### src/rtl/rally_sequencer.sv
// Game-flow controller for the two-player volleyball screen: serve/rally/point/over sequencing,
// scoring and motion gating. Define RALLY_PAUSE_EN to add the pause input and PAUSE state.
`timescale 1ns/1ps

module rally_sequencer #(
    parameter int unsigned WIN_SCORE   = 15,
    parameter int unsigned FLOOR_Y     = 200,
    parameter int unsigned NET_X       = 160,
    parameter int unsigned TICK_DIV    = 1666667,
    parameter int unsigned SERVE_TICKS = 60,
    parameter int unsigned POINT_TICKS = 90
) (
    input  logic        clk,
    input  logic        rst,
    input  logic        start,
    input  logic [15:0] ball_x,
    input  logic [15:0] ball_y,
`ifdef RALLY_PAUSE_EN
    input  logic        pause,
`endif
    output logic [2:0]  state,
    output logic [4:0]  score_p1,
    output logic [4:0]  score_p2,
    output logic        serve_side,
    output logic        physics_en,
    output logic        ball_reset,
    output logic        players_reset,
    output logic [1:0]  winner,
    output logic        frame_tick
);

    localparam int unsigned DivW  = (TICK_DIV > 1) ? $clog2(TICK_DIV) : 1;
    localparam int unsigned PhMax = (SERVE_TICKS > POINT_TICKS) ? SERVE_TICKS : POINT_TICKS;
    localparam int unsigned PhW   = (PhMax > 1) ? $clog2(PhMax) : 1;

    localparam logic [DivW-1:0] DivLast   = DivW'(TICK_DIV - 1);
    localparam logic [PhW-1:0]  ServeLast = PhW'(SERVE_TICKS - 1);
    localparam logic [PhW-1:0]  PointLast = PhW'(POINT_TICKS - 1);
    localparam logic [4:0]      WinScore  = 5'(WIN_SCORE);
    localparam logic [15:0]     FloorY    = 16'(FLOOR_Y);
    localparam logic [15:0]     NetX      = 16'(NET_X);

    typedef enum logic [2:0] {
        StIdle  = 3'd0,
        StServe = 3'd1,
        StRally = 3'd2,
        StPoint = 3'd3,
        StOver  = 3'd4,
        StPause = 3'd5
    } state_e;

    state_e          state_q, state_d;
    logic [4:0]      score_p1_q, score_p1_d;
    logic [4:0]      score_p2_q, score_p2_d;
    logic            serve_q, serve_d;
    logic [1:0]      winner_q, winner_d;
    logic [PhW-1:0]  phase_q, phase_d;
    logic [DivW-1:0] div_q, div_d;
    logic            tick_q, tick_d;
    logic            physics_q, physics_d;
    logic            ball_reset_q, ball_reset_d;
    logic            players_reset_q, players_reset_d;
    logic            freeze;

    always_comb begin
        state_d         = state_q;
        score_p1_d      = score_p1_q;
        score_p2_d      = score_p2_q;
        serve_d         = serve_q;
        winner_d        = winner_q;
        phase_d         = phase_q;
        ball_reset_d    = 1'b0;
        players_reset_d = 1'b0;

        case (state_q)
            StIdle: begin
                if (start) begin
                    state_d         = StServe;
                    ball_reset_d    = 1'b1;
                    players_reset_d = 1'b1;
                end
            end
            StServe: begin
                if (tick_q) begin
                    if (phase_q == ServeLast) state_d = StRally;
                    else                      phase_d = phase_q + PhW'(1);
                end
            end
            StRally: begin
                // Landing wins over a pause requested in the same cycle.
                if (ball_y >= FloorY) begin
                    state_d = StPoint;
                    if (ball_x < NetX) begin
                        serve_d = 1'b1;
                        if (score_p2_q != WinScore) score_p2_d = score_p2_q + 5'd1;
                    end else begin
                        serve_d = 1'b0;
                        if (score_p1_q != WinScore) score_p1_d = score_p1_q + 5'd1;
                    end
                end
`ifdef RALLY_PAUSE_EN
                else if (pause) begin
                    state_d = StPause;
                end
`endif
            end
            StPoint: begin
                if (tick_q) begin
                    if (phase_q == PointLast) begin
                        // serve_q already names the player who just scored.
                        if ((serve_q ? score_p2_q : score_p1_q) == WinScore) begin
                            state_d  = StOver;
                            winner_d = serve_q ? 2'd2 : 2'd1;
                        end else begin
                            state_d         = StServe;
                            ball_reset_d    = 1'b1;
                            players_reset_d = 1'b1;
                        end
                    end else begin
                        phase_d = phase_q + PhW'(1);
                    end
                end
            end
            StOver: begin
                if (start) begin
                    state_d         = StServe;
                    score_p1_d      = 5'd0;
                    score_p2_d      = 5'd0;
                    winner_d        = 2'd0;
                    serve_d         = 1'b0;
                    ball_reset_d    = 1'b1;
                    players_reset_d = 1'b1;
                end
            end
`ifdef RALLY_PAUSE_EN
            StPause: begin
                if (pause) state_d = StRally;
            end
`endif
            default: state_d = StIdle;
        endcase

        if (state_d != state_q) phase_d = '0;

        physics_d = (state_d == StRally);

`ifdef RALLY_PAUSE_EN
        freeze = (state_d == StPause);
`else
        freeze = 1'b0;
`endif

        div_d  = div_q;
        tick_d = 1'b0;
        if (!freeze) begin
            tick_d = (div_q == DivLast);
            div_d  = (div_q == DivLast) ? '0 : div_q + DivW'(1);
        end
    end

    always_ff @(posedge clk or negedge rst) begin
        if (!rst) begin
            state_q         <= StIdle;
            score_p1_q      <= 5'd0;
            score_p2_q      <= 5'd0;
            serve_q         <= 1'b0;
            winner_q        <= 2'd0;
            phase_q         <= '0;
            div_q           <= '0;
            tick_q          <= 1'b0;
            physics_q       <= 1'b0;
            ball_reset_q    <= 1'b0;
            players_reset_q <= 1'b0;
        end else begin
            state_q         <= state_d;
            score_p1_q      <= score_p1_d;
            score_p2_q      <= score_p2_d;
            serve_q         <= serve_d;
            winner_q        <= winner_d;
            phase_q         <= phase_d;
            div_q           <= div_d;
            tick_q          <= tick_d;
            physics_q       <= physics_d;
            ball_reset_q    <= ball_reset_d;
            players_reset_q <= players_reset_d;
        end
    end

    assign state         = state_q;
    assign score_p1      = score_p1_q;
    assign score_p2      = score_p2_q;
    assign serve_side    = serve_q;
    assign winner        = winner_q;
    assign physics_en    = physics_q;
    assign ball_reset    = ball_reset_q;
    assign players_reset = players_reset_q;
    assign frame_tick    = tick_q;

endmodule

### config.mk
export PLATFORM = asap7
export DESIGN_NAME = rally_sequencer
export DESIGN_NICKNAME = d
export VERILOG_FILES = /design/src/rtl/rally_sequencer.sv
export SDC_FILE = /design/constraint.sdc
export NUM_CORES = 1
export LEC_CHECK = 0
export BUFFER_PORTS_ARGS = -buffer_cell BUFx4_ASAP7_75t_R
export CAP_MARGIN = 15
export CORE_MARGIN = 1.2
export CORE_UTILIZATION = 41
export CORNER = BC
export CTS_BUF_LIST = BUFx16f_ASAP7_75t_R
export DETAILED_ROUTE_END_ITERATION = 8
export GPL_TIMING_DRIVEN = 0
export SLEW_MARGIN = 20
export SYNTH_ARGS = -nofsm -noshare
export SYNTH_HDL_FRONTEND = slang
export SYNTH_SLANG_ARGS = --single-unit
### constraint.sdc
# times in ps, capacitances in fF
create_clock -name clk -period 316 [get_ports clk]
set_clock_uncertainty 20 [all_clocks]
set_input_delay 47.4 -clock clk [delete_from_list [all_inputs] [get_ports clk]]
set_output_delay 47.4 -clock clk [all_outputs]
set_load 2 [all_outputs]
==> flow_metrics.py, run 1 <==
metrics = {
    "timing": {
        "drv_slew": 0,
        "worstMarginPinSlew_ps": 106,
        "fin_crit_sh": 0.907,
        "finalSetupViolCount": 0,
        "hold_slack_ps": 6.21,
        "fin_setup_tns_ps": 0,
        "timing.fmax_ghz": 3.49,
        "slew_headroom": 0.667,
        "rsz0062_at_grt": "false",
        "period_minus_slack_ps": 287,
        "hold_viol": 0,
    },
    "clock_tree": {
        "cts_buffer_depth": 2,
        "cts.clk_slew.worst_paths_ps": 10,
        "clockRootBuffer": "BUFx16f",
        "cts_resized": 0,
        "clock_latency_ps": 32,
        "cts_sinks": 47,
        "cts_setup_buffers": 0,
        "ctsHoldBuffers": 0,
        "numCtsBuffers": 5,
        "cts_tree": "done",
        "htreeDepth": 2,
    },
    "setup_path": {
        "r2r_end": "div_q[15]",
        "setup.worst_path.end": "div_q[15]",
        "crit_cells": 6,
        "critical_path_class": "flip-flop to flip-flop",
        "crit_path_top_delay_cell": "DFFASRHQNx1",
        "max_stage_delay_ps": 56,
        "reg2reg_depth": 6,
        "path_buf_inv": 0,
        "cp_max_fo": 6,
        "cp_common_cell": "OR3x1",
        "cp.arrival_ps": 285,
        "startpoint": "div_q[0]",
        "ff2ff_setup_slack_ps": 29,
        "path_delay_family": "simple AND/OR/NAND/NOR gates",
        "rr_startpoint": "div_q[0]",
        "cp_cell_sequence": "OR5x1 -> OR4x1 -> OR3x1 -> OR2x2 -> OR3x1 -> XOR2x2",
        "end_kind": "flip-flop",
        "critPathLaunchType": "flip-flop",
        "critPathRequiredTime_ps": 314,
    },
    "placed_design": {
        "io_buffer_count": 46,
        "dp_hpwl_um": 529,
        "gp_congestion": 0.553,
        "dp_cells": 407,
    },
    "synth": {
        "ys.warnings.count": 1,
        "synth-adder-area-share": 0,
        "ys_types": 27,
        "synth-compound-area-share": 0.123,
        "yosysSeqAreaShare": 0.488,
        "synthSimpleGateAreaFrac": 0.274,
        "netlist_instances": 247,
        "netlist_area_um2": 36.5,
        "synthXorXnorAreaFrac": 0.0663,
        "synth_seq_cells": 47,
        "synth_area_per_cell_um2": 0.148,
        "synth_comb_area_leader": "simple AND/OR/NAND/NOR gates",
    },
    "routing": {
        "drt-initial-drc-count": 83,
        "wire_per_inst_um": 1.67,
        "vias_per_cell": 6.20,
        "antenna_left": 0,
        "drtPass1Iterations": 3,
        "drc": 0,
        "num_vias": 2566,
        "drt_wl_total_um": 693,
    },
    "final_layout": {
        "multiInputGateArea_um2": 16.9,
        "final-instance-count-excl-fill": 414,
        "regArea_um2": 17.8,
        "diodes": 0,
        "post-route-util": 0.544,
        "syn_to_final_growth_pct": 28.5,
        "drive_gt1_frac": 0.312,
        "final_nets": 381,
        "fillers": 476,
    },
    "floorplan": {
        "dieArea_um2": 140,
        "row_count": 34,
        "core-area_um2": 86.3,
        "die_h_um": 11.8,
        "ios": 55,
        "die_x_um": 11.8,
        "start_util": 0.423,
    },
    "global_route": {
        "grt_max_degree": 48,
        "grt_pass1_vias": 2415,
        "grt_pass1_wl_um": 1130,
        "grt.overflow.total": 0,
        "track_usage": 0.0624,
    },
    "outcome": {
        "status": "finished, final reports clean",
    },
    "worst_hold_path": {
        "min_path_type": "input port to flip-flop",
        "hp-start": "start",
    },
    "flow_run": {
        "maxCapViolations": 0,
    },
    "power": {
        "powerDensity_nw_per_um2": 8570,
        "power_leakage_uw": 0.0246,
        "peakVddDrop_v": 0.00318,
    },
}
logic make-up (layout without fill, tap and decap cells):
group	after synthesis	in the layout
simple gates	109	109
flops	47	47
compound gates	38	38
buf+inv	37	90
xor+xnor	15	15
other cells	1	47
placed cells by master (no fill, tap or decap), drive strengths merged:
| cell | synthesis | layout |
|---|---|---|
| BUF | 5 | 56 |
| DFFASRHQN | 47 | 47 |
| TIEHI | 1 | 47 |
| INV | 32 | 34 |
| OR3 | 24 | 24 |
| AND3 | 20 | 20 |
| OAI21 | 17 | 17 |
| OR4 | 16 | 16 |
| AND2 | 13 | 13 |
| NOR2 | 11 | 11 |
| XOR2 | 11 | 11 |
| NAND2 | 9 | 9 |
| OR2 | 8 | 8 |
| OA211 | 6 | 6 |
| AO21 | 5 | 5 |
| OA21 | 4 | 4 |
| AND4 | 4 | 4 |
| OR5 | 4 | 4 |
| XNOR2 | 4 | 4 |
| OAI22 | 3 | 3 |
| AOI211 | 1 | 1 |
| OA31 | 1 | 1 |
| AOI21 | 1 | 1 |
worst reg2reg max path: stages (launching register included):
cell and delay, ps:
DFFASRHQNx1 56, OR5x1 51, OR4x1 41, OR3x1 30
OR2x2 23, OR3x1 25, XOR2x2 26
cell usage after synthesis, drive strengths merged:
cell	n	area share
AO21	5	0.012
XOR2	11	0.048
INV	32	0.038
OAI22	3	0.012
OAI21	17	0.054
TIEHI	1	0.0012
XNOR2	4	0.018
OR4	16	0.045
AOI211	1	0.0048
OA211	6	0.019
NOR2	11	0.026
OR3	24	0.058
AND3	20	0.048
BUF	5	0.010
OA31	1	0.0060
AND2	13	0.031
OA21	4	0.011
NAND2	9	0.022
AND4	4	0.011
AOI21	1	0.0032
OR5	4	0.013
DFFASRHQN	47	0.49
OR2	8	0.019
power breakdown:
group	leakage, uW	total (uW)	switching [uW]	internal [uW]
combinational	0.0180	34.1	17.7	16.4
clock	0.00170	232	86.4	146
sequential	0.00492	136	0.418	135
total	0.0246	402	104	298
metrics by stage:
step	cell area, um2	setup slack [ps]	total power (uW)
2_1_floorplan	38.5	46.2	153
3_3_place_gp	45.2	33.5	172
3_5_place_dp	45.2	33.9	173
4_1_cts	46.9	31.1	405
5_1_grt	46.9	24.4	413
6_report	46.9	29.4	402
layer usage:
layer	global-route usage	routed length, um	up-vias
M1	-	-	996
M2	0.144	279	1434
M3	0.126	336	114
M4	0.0139	56	22
M5	0.0203	21	0
M6	0	0	0
M7	0	0	-
layout make-up:
cell class / instances / share of cell area
tie cells: 47 / 0.0438
well taps: 68 / 0.0422
inverters: 32 / 0.0298
flip-flops and latches: 47 / 0.380
repair buffers: 46 / 0.100
clock buffers: 5 / 0.0342
clock inverters: 2 / 0.00249
plain buffers: 5 / 0.00777
multi-input cells: 162 / 0.360
flip-flops by register name (all words and copies together) (netlist names):
| signal | flops |
|---|---|
| players_reset | 1 |
| frame_tick | 1 |
| serve_side | 1 |
| state | 3 |
| div_q | 21 |
| winner | 2 |
| physics_en | 1 |
| score_p1 | 5 |
| phase_q | 7 |
| score_p2 | 5 |
worst min path at each step:
stage / endpoint / slack [ps] / cells after the start
6_report: state[2] / 6 / 2
2_1_floorplan: div_q[0] / 10 / 0
3_5_place_dp: winner[0] / 19 / 1
3_3_place_gp: winner[1] / 19 / 1
4_1_cts: state[2] / 6 / 2
5_1_grt: state[2] / 6 / 2
No activity file was read; power rests on OpenSTA's default activity.
==> run 2, diff against run 1 <==
- REMOVE_ABC_BUFFERS: not set -> 1
- SETUP_SLACK_MARGIN: not set -> 30.0
==> run 2 against run 1 <==
Compared with the run above: cell area rose by 0.40%; via count is 1.1% lower; register-to-register slack better by 8 ps; combinational power decreased by 5%; worst setup slack improved by 8.4 ps; worst hold slack better by 1.4 ps; non-clock buffer count is the same; largest power group unchanged; highest routed layer unchanged.
==> flow_metrics.py, run 2 (synthesized netlist as in run 1, its figures left out) <==
metrics = {
    "outcome": {
        "status": "finished, final reports clean",
    },
    "final_layout": {
        "largest_reg_flops": 21,
        "reg_top3": "div_q (21), phase_q (7)",
        "final_cell_mix": "DFFASRHQNx1 (47), TIEHIx1 (47), BUFx4 (46), INVx1 (32), OR3x1 (22)",
        "syn_to_final_growth_pct": 29.0,
        "final_nets": 381,
        "drive_gt1_frac": 0.314,
        "diodes": 0,
        "regMostFlops": "div_q",
    },
    "routing": {
        "drt-initial-drc-count": 57,
        "drtPass1Iterations": 4,
        "antenna_left": 0,
        "wl_m2_um": 280,
        "wl_m4_um": 51,
        "wl_m3_um": 331,
        "wire_per_inst_um": 1.65,
        "num_vias": 2538,
        "drc": 0,
        "top_layer": "M5",
        "drt_wl_total_um": 683,
        "vias_per_cell": 6.12,
    },
    "clock_tree": {
        "htreeDepth": 2,
        "numCtsBuffers": 5,
        "cts_sinks": 47,
        "clockRootBuffer": "BUFx16f",
        "clock_latency_ps": 33,
        "cts_tree": "done",
        "ctsHoldBuffers": 0,
        "cts_resized": 0,
        "cts_buffer_depth": 2,
        "cts.clk_slew.worst_paths_ps": 10,
    },
    "global_route": {
        "grt_max_degree": 48,
        "grt_pass1_wl_um": 1110,
        "grt.overflow.total": 0,
        "track_usage": 0.0614,
        "grt_pass1_vias": 2392,
    },
    "floorplan": {
        "core-area_um2": 86.3,
        "row_count": 34,
        "dieArea_um2": 140,
        "die_x_um": 11.8,
        "start_util": 0.423,
        "die_h_um": 11.8,
        "ios": 55,
    },
    "timing": {
        "fin_setup_tns_ps": 0,
        "timing.fmax_ghz": 3.59,
        "rsz0062_at_grt": "false",
        "finalSetupViolCount": 0,
        "slew_headroom": 0.690,
        "worstMarginPinSlew_ps": 99.3,
        "hold_viol": 0,
        "fin_crit_sh": 0.881,
        "period_minus_slack_ps": 278,
        "setup_ws_ps": 37.8,
        "drv_slew": 0,
    },
    "worst_hold_path": {
        "hold_depth": 2,
        "hp-start": "start",
        "hold_end": "state[2]",
        "min_path_type": "input port to flip-flop",
    },
    "setup_path": {
        "rr_startpoint": "div_q[2]",
        "reg2reg_depth": 6,
        "r2r_end": "div_q[15]",
        "end_kind": "flip-flop",
        "critPathRequiredTime_ps": 315,
        "critPathLaunchType": "flip-flop",
        "critical_path_class": "flip-flop to flip-flop",
        "cp.arrival_ps": 277,
        "ff2ff_setup_slack_ps": 38,
        "cp_max_fo": 5,
    },
    "flow_run": {
        "maxCapViolations": 0,
    },
    "power": {
        "peakVddDrop_v": 0.00413,
        "powerDensity_nw_per_um2": 8740,
        "power_leakage_uw": 0.0250,
    },
    "placed_design": {
        "io_buffer_count": 46,
        "dpl_worst_slack_ps": 32.7,
        "gp_congestion": 0.550,
        "dp_hpwl_um": 519,
    },
}
run 2: cell count changes in the layout (fill, tap and decap cells not counted):
cell | previous run | this run
BUFx2 | 5 | 0
BUFx3 | 0 | 5
INVx2 | 2 | 0
INVx3 | 0 | 2
INVx4 | 0 | 1
run 2: report_power, final:
group	switching (uW)	internal, uW	leakage [uW]	total [uW]
Sequential	1.47	135	0.00492	137
Clock	93.5	149	0.00179	243
Combinational	16.6	15.8	0.0183	32.5
run 2: area by class of cell:
class | instances | area (um2)
fillers | 502 | 39.1
flip-flops and latches | 47 | 17.8
multi-input cells | 162 | 16.9
inverters | 32 | 1.40
clock inverters | 3 | 0.233
clock buffers | 5 | 1.60
tie cells | 47 | 2.06
repair buffers | 51 | 5.13
well taps | 68 | 1.98
run 2: stage by stage:
| step | cell area [um2] | std cells | util | hold slack (ps) | total power [uW] |
|---|---|---|---|---|---|
| finish | 47.1 | 415 | 0.546 | 7.60 | 412 |
| global route | 47.1 | 415 | 0.546 | 5.63 | 422 |
| CTS | 46.8 | 411 | 0.542 | 6.32 | 415 |
| detailed placement | 44.8 | 402 | 0.520 | 19.0 | 172 |
| global placement | 44.8 | 402 | 0.520 | 18.8 | 172 |
| floorplan | 38.2 | 288 | - | 10.5 | 153 |
run 2: timing repair:
item	4_1_cts	5_1_grt
setup buffers	1	4
pin swaps	0	1
setup endpoints to repair	1	1
run 2: how the worst max path moves through the flow:
stage,start,end,slack (ps),cells after the start
2_1_floorplan,div_q[0],div_q[15],46,6
3_3_place_gp,div_q[0],div_q[15],33,6
3_5_place_dp,div_q[0],div_q[15],33,6
4_1_cts,div_q[1],div_q[15],32,6
5_1_grt,div_q[3],div_q[15],32,6
6_report,div_q[2],div_q[15],38,6
run 2: critical path, cell delays in order, from the launching register on:
cell and delay (ps):
DFFASRHQNx1 50, OR5x1 49, OR4x1 40, OR3x1 29
OR2x2 23, OR3x1 25, XOR2x2 26
run 2: layer usage:
metal  track usage  vias up
M5          0.0191        0
M6               0        0
M1               -      996
M3           0.125      108
M4          0.0168       22
M7               0        -
M2           0.139     1412
==> run 3, diff against run 2 <==
- CORE_ASPECT_RATIO: not set -> 0.75
==> run 3 against run 2 <==
Compared with the run above: final cell count fell by 2.9%; first-iteration DRC count up 65%; cell area decreased by 1.1%; die area is 0.34% higher; fmax about the same; routed wire length decreased by 1.3%; non-clock buffer count decreased by 1; critical path depth unchanged; critical endpoint unchanged.
==> flow_metrics.py, run 3 (synthesized netlist as in run 1, its figures left out) <==
metrics = {
    "power": {
        "powerDensity_nw_per_um2": 8590,
        "power_leakage_uw": 0.0247,
        "peakVddDrop_v": 0.00681,
        "power_uw": 400,
    },
    "placed_design": {
        "dp_hpwl_um": 512,
        "dpl_worst_slack_ps": 32.8,
        "io_buffer_count": 46,
        "gp_congestion": 0.542,
    },
    "routing": {
        "vias_per_cell": 6.40,
        "drtPass1Iterations": 2,
        "antenna_left": 0,
        "wire_per_inst_um": 1.67,
        "drt_wl_total_um": 674,
        "drt-initial-drc-count": 94,
        "drc": 0,
        "num_vias": 2578,
    },
    "timing": {
        "drv_slew": 0,
        "fin_setup_tns_ps": 0,
        "rsz0062_at_grt": "false",
        "worstMarginPinSlew_ps": 104,
        "slew_headroom": 0.674,
        "setup_ws_ps": 38.0,
        "fin_crit_sh": 0.880,
        "hold_viol": 0,
        "finalSetupViolCount": 0,
        "timing.fmax_ghz": 3.60,
        "period_minus_slack_ps": 278,
    },
    "clock_tree": {
        "cts_resized": 0,
        "clockRootBuffer": "BUFx16f",
        "cts_sinks": 47,
        "htreeDepth": 2,
        "cts_tree": "done",
        "cts.clk_slew.worst_paths_ps": 10,
        "cts_buffer_depth": 2,
        "clock_latency_ps": 32,
        "numCtsBuffers": 5,
    },
    "global_route": {
        "grt_pass1_wl_um": 1100,
        "grt_max_degree": 48,
        "track_usage": 0.0593,
        "grt.overflow.total": 0,
        "grt_pass1_vias": 2376,
    },
    "setup_path": {
        "cp_max_fo": 5,
        "crit_path_top_delay_cell": "DFFASRHQNx1",
        "reg2reg_depth": 6,
        "cp_cell_sequence": "OR5x1 -> OR4x1 -> OR3x1 -> OR2x2 -> OR3x1 -> XOR2x2",
        "rr_startpoint": "div_q[1]",
        "cp.arrival_ps": 277,
        "r2r_end": "div_q[15]",
        "cp_common_cell": "OR3x1",
        "critPathLaunchType": "flip-flop",
        "critical_path_class": "flip-flop to flip-flop",
        "max_stage_delay_ps": 55,
        "end_kind": "flip-flop",
        "critPathRequiredTime_ps": 315,
        "ff2ff_setup_slack_ps": 38,
    },
    "outcome": {
        "status": "finished, final reports clean",
    },
    "final_layout": {
        "largest_reg_flops": 21,
        "final_cell_mix": "DFFASRHQNx1 (47), TIEHIx1 (47), BUFx4 (46), INVx1 (33), OR3x1 (22)",
        "reg_top3": "div_q (21), phase_q (7)",
        "diodes": 0,
        "regMostFlops": "div_q",
        "final_nets": 380,
        "fillers": 463,
        "drive_gt1_frac": 0.307,
        "syn_to_final_growth_pct": 27.7,
    },
    "floorplan": {
        "start_util": 0.430,
        "dieArea_um2": 141,
        "die_h_um": 10.6,
        "ios": 55,
        "core-area_um2": 85.0,
        "row_count": 29,
        "die_x_um": 13.3,
    },
    "worst_hold_path": {
        "min_path_type": "input port to asynchronous set/reset pin",
    },
    "flow_run": {
        "maxCapViolations": 0,
    },
}
-- run 3: layout make-up --
| type | count | area [um2] | share of cell area |
|---|---|---|---|
| clock buffer | 5 | 1.60 | 0.0344 |
| clock inverter | 2 | 0.117 | 0.00250 |
| inverter | 32 | 1.40 | 0.0300 |
| multi-input combinational | 162 | 16.9 | 0.362 |
| sequential | 47 | 17.8 | 0.382 |
| tap | 58 | 1.69 | 0.0363 |
| tie | 47 | 2.06 | 0.0441 |
| timing repair buffer | 50 | 5.04 | 0.108 |
-- run 3: critical path, delay by kind of cell, from the launching register on --
family,cells,cell delay [ps]
simple gates,5,162
xor+xnor,1,26
flops,1,55
-- run 3: worst max path at each step --
stage          slack, ps   endpoint  cells past startpoint     start
2_1_floorplan         46  div_q[15]                      6  div_q[0]
3_5_place_dp          33  div_q[15]                      6  div_q[0]
3_3_place_gp          32  div_q[15]                      6  div_q[0]
6_report              38  div_q[15]                      6  div_q[1]
4_1_cts               31  div_q[15]                      6  div_q[0]
5_1_grt               31  div_q[15]                      6  div_q[1]
-- run 3: what timing repair did --
| action | in CTS | in global routing |
|---|---|---|
| endpoints found under the setup margin | 0 | 1 |
| setup buffers | 0 | 4 |
| hold buffers | 0 | 0 |
-- run 3: routing by layer --
metal | track usage | up-vias | wire length [um]
M4 | 0.0196 | 35 | 46
M7 | 0 | - | 0
M5 | 0.0183 | 0 | 35
M3 | 0.103 | 122 | 295
M6 | 0 | 0 | 0
M2 | 0.151 | 1428 | 296
M1 | - | 993 | -
-- run 3: where the power goes --
part / internal [uW] / total, uW / switching [uW]
clock network: 146 / 231 / 85.0
registers: 135 / 137 / 1.38
logic: 15.8 / 32.5 / 16.6
-- run 3: metrics by stage --
stage	cells	hold WS, ps	util	cell area, um2
2_1_floorplan	288	10.5	-	38.2
3_3_place_gp	392	19.6	0.524	44.6
3_5_place_dp	392	20.1	0.524	44.6
4_1_cts	399	5.68	0.545	46.3
5_1_grt	403	6.18	0.549	46.6
6_report	403	4.17	0.549	46.6
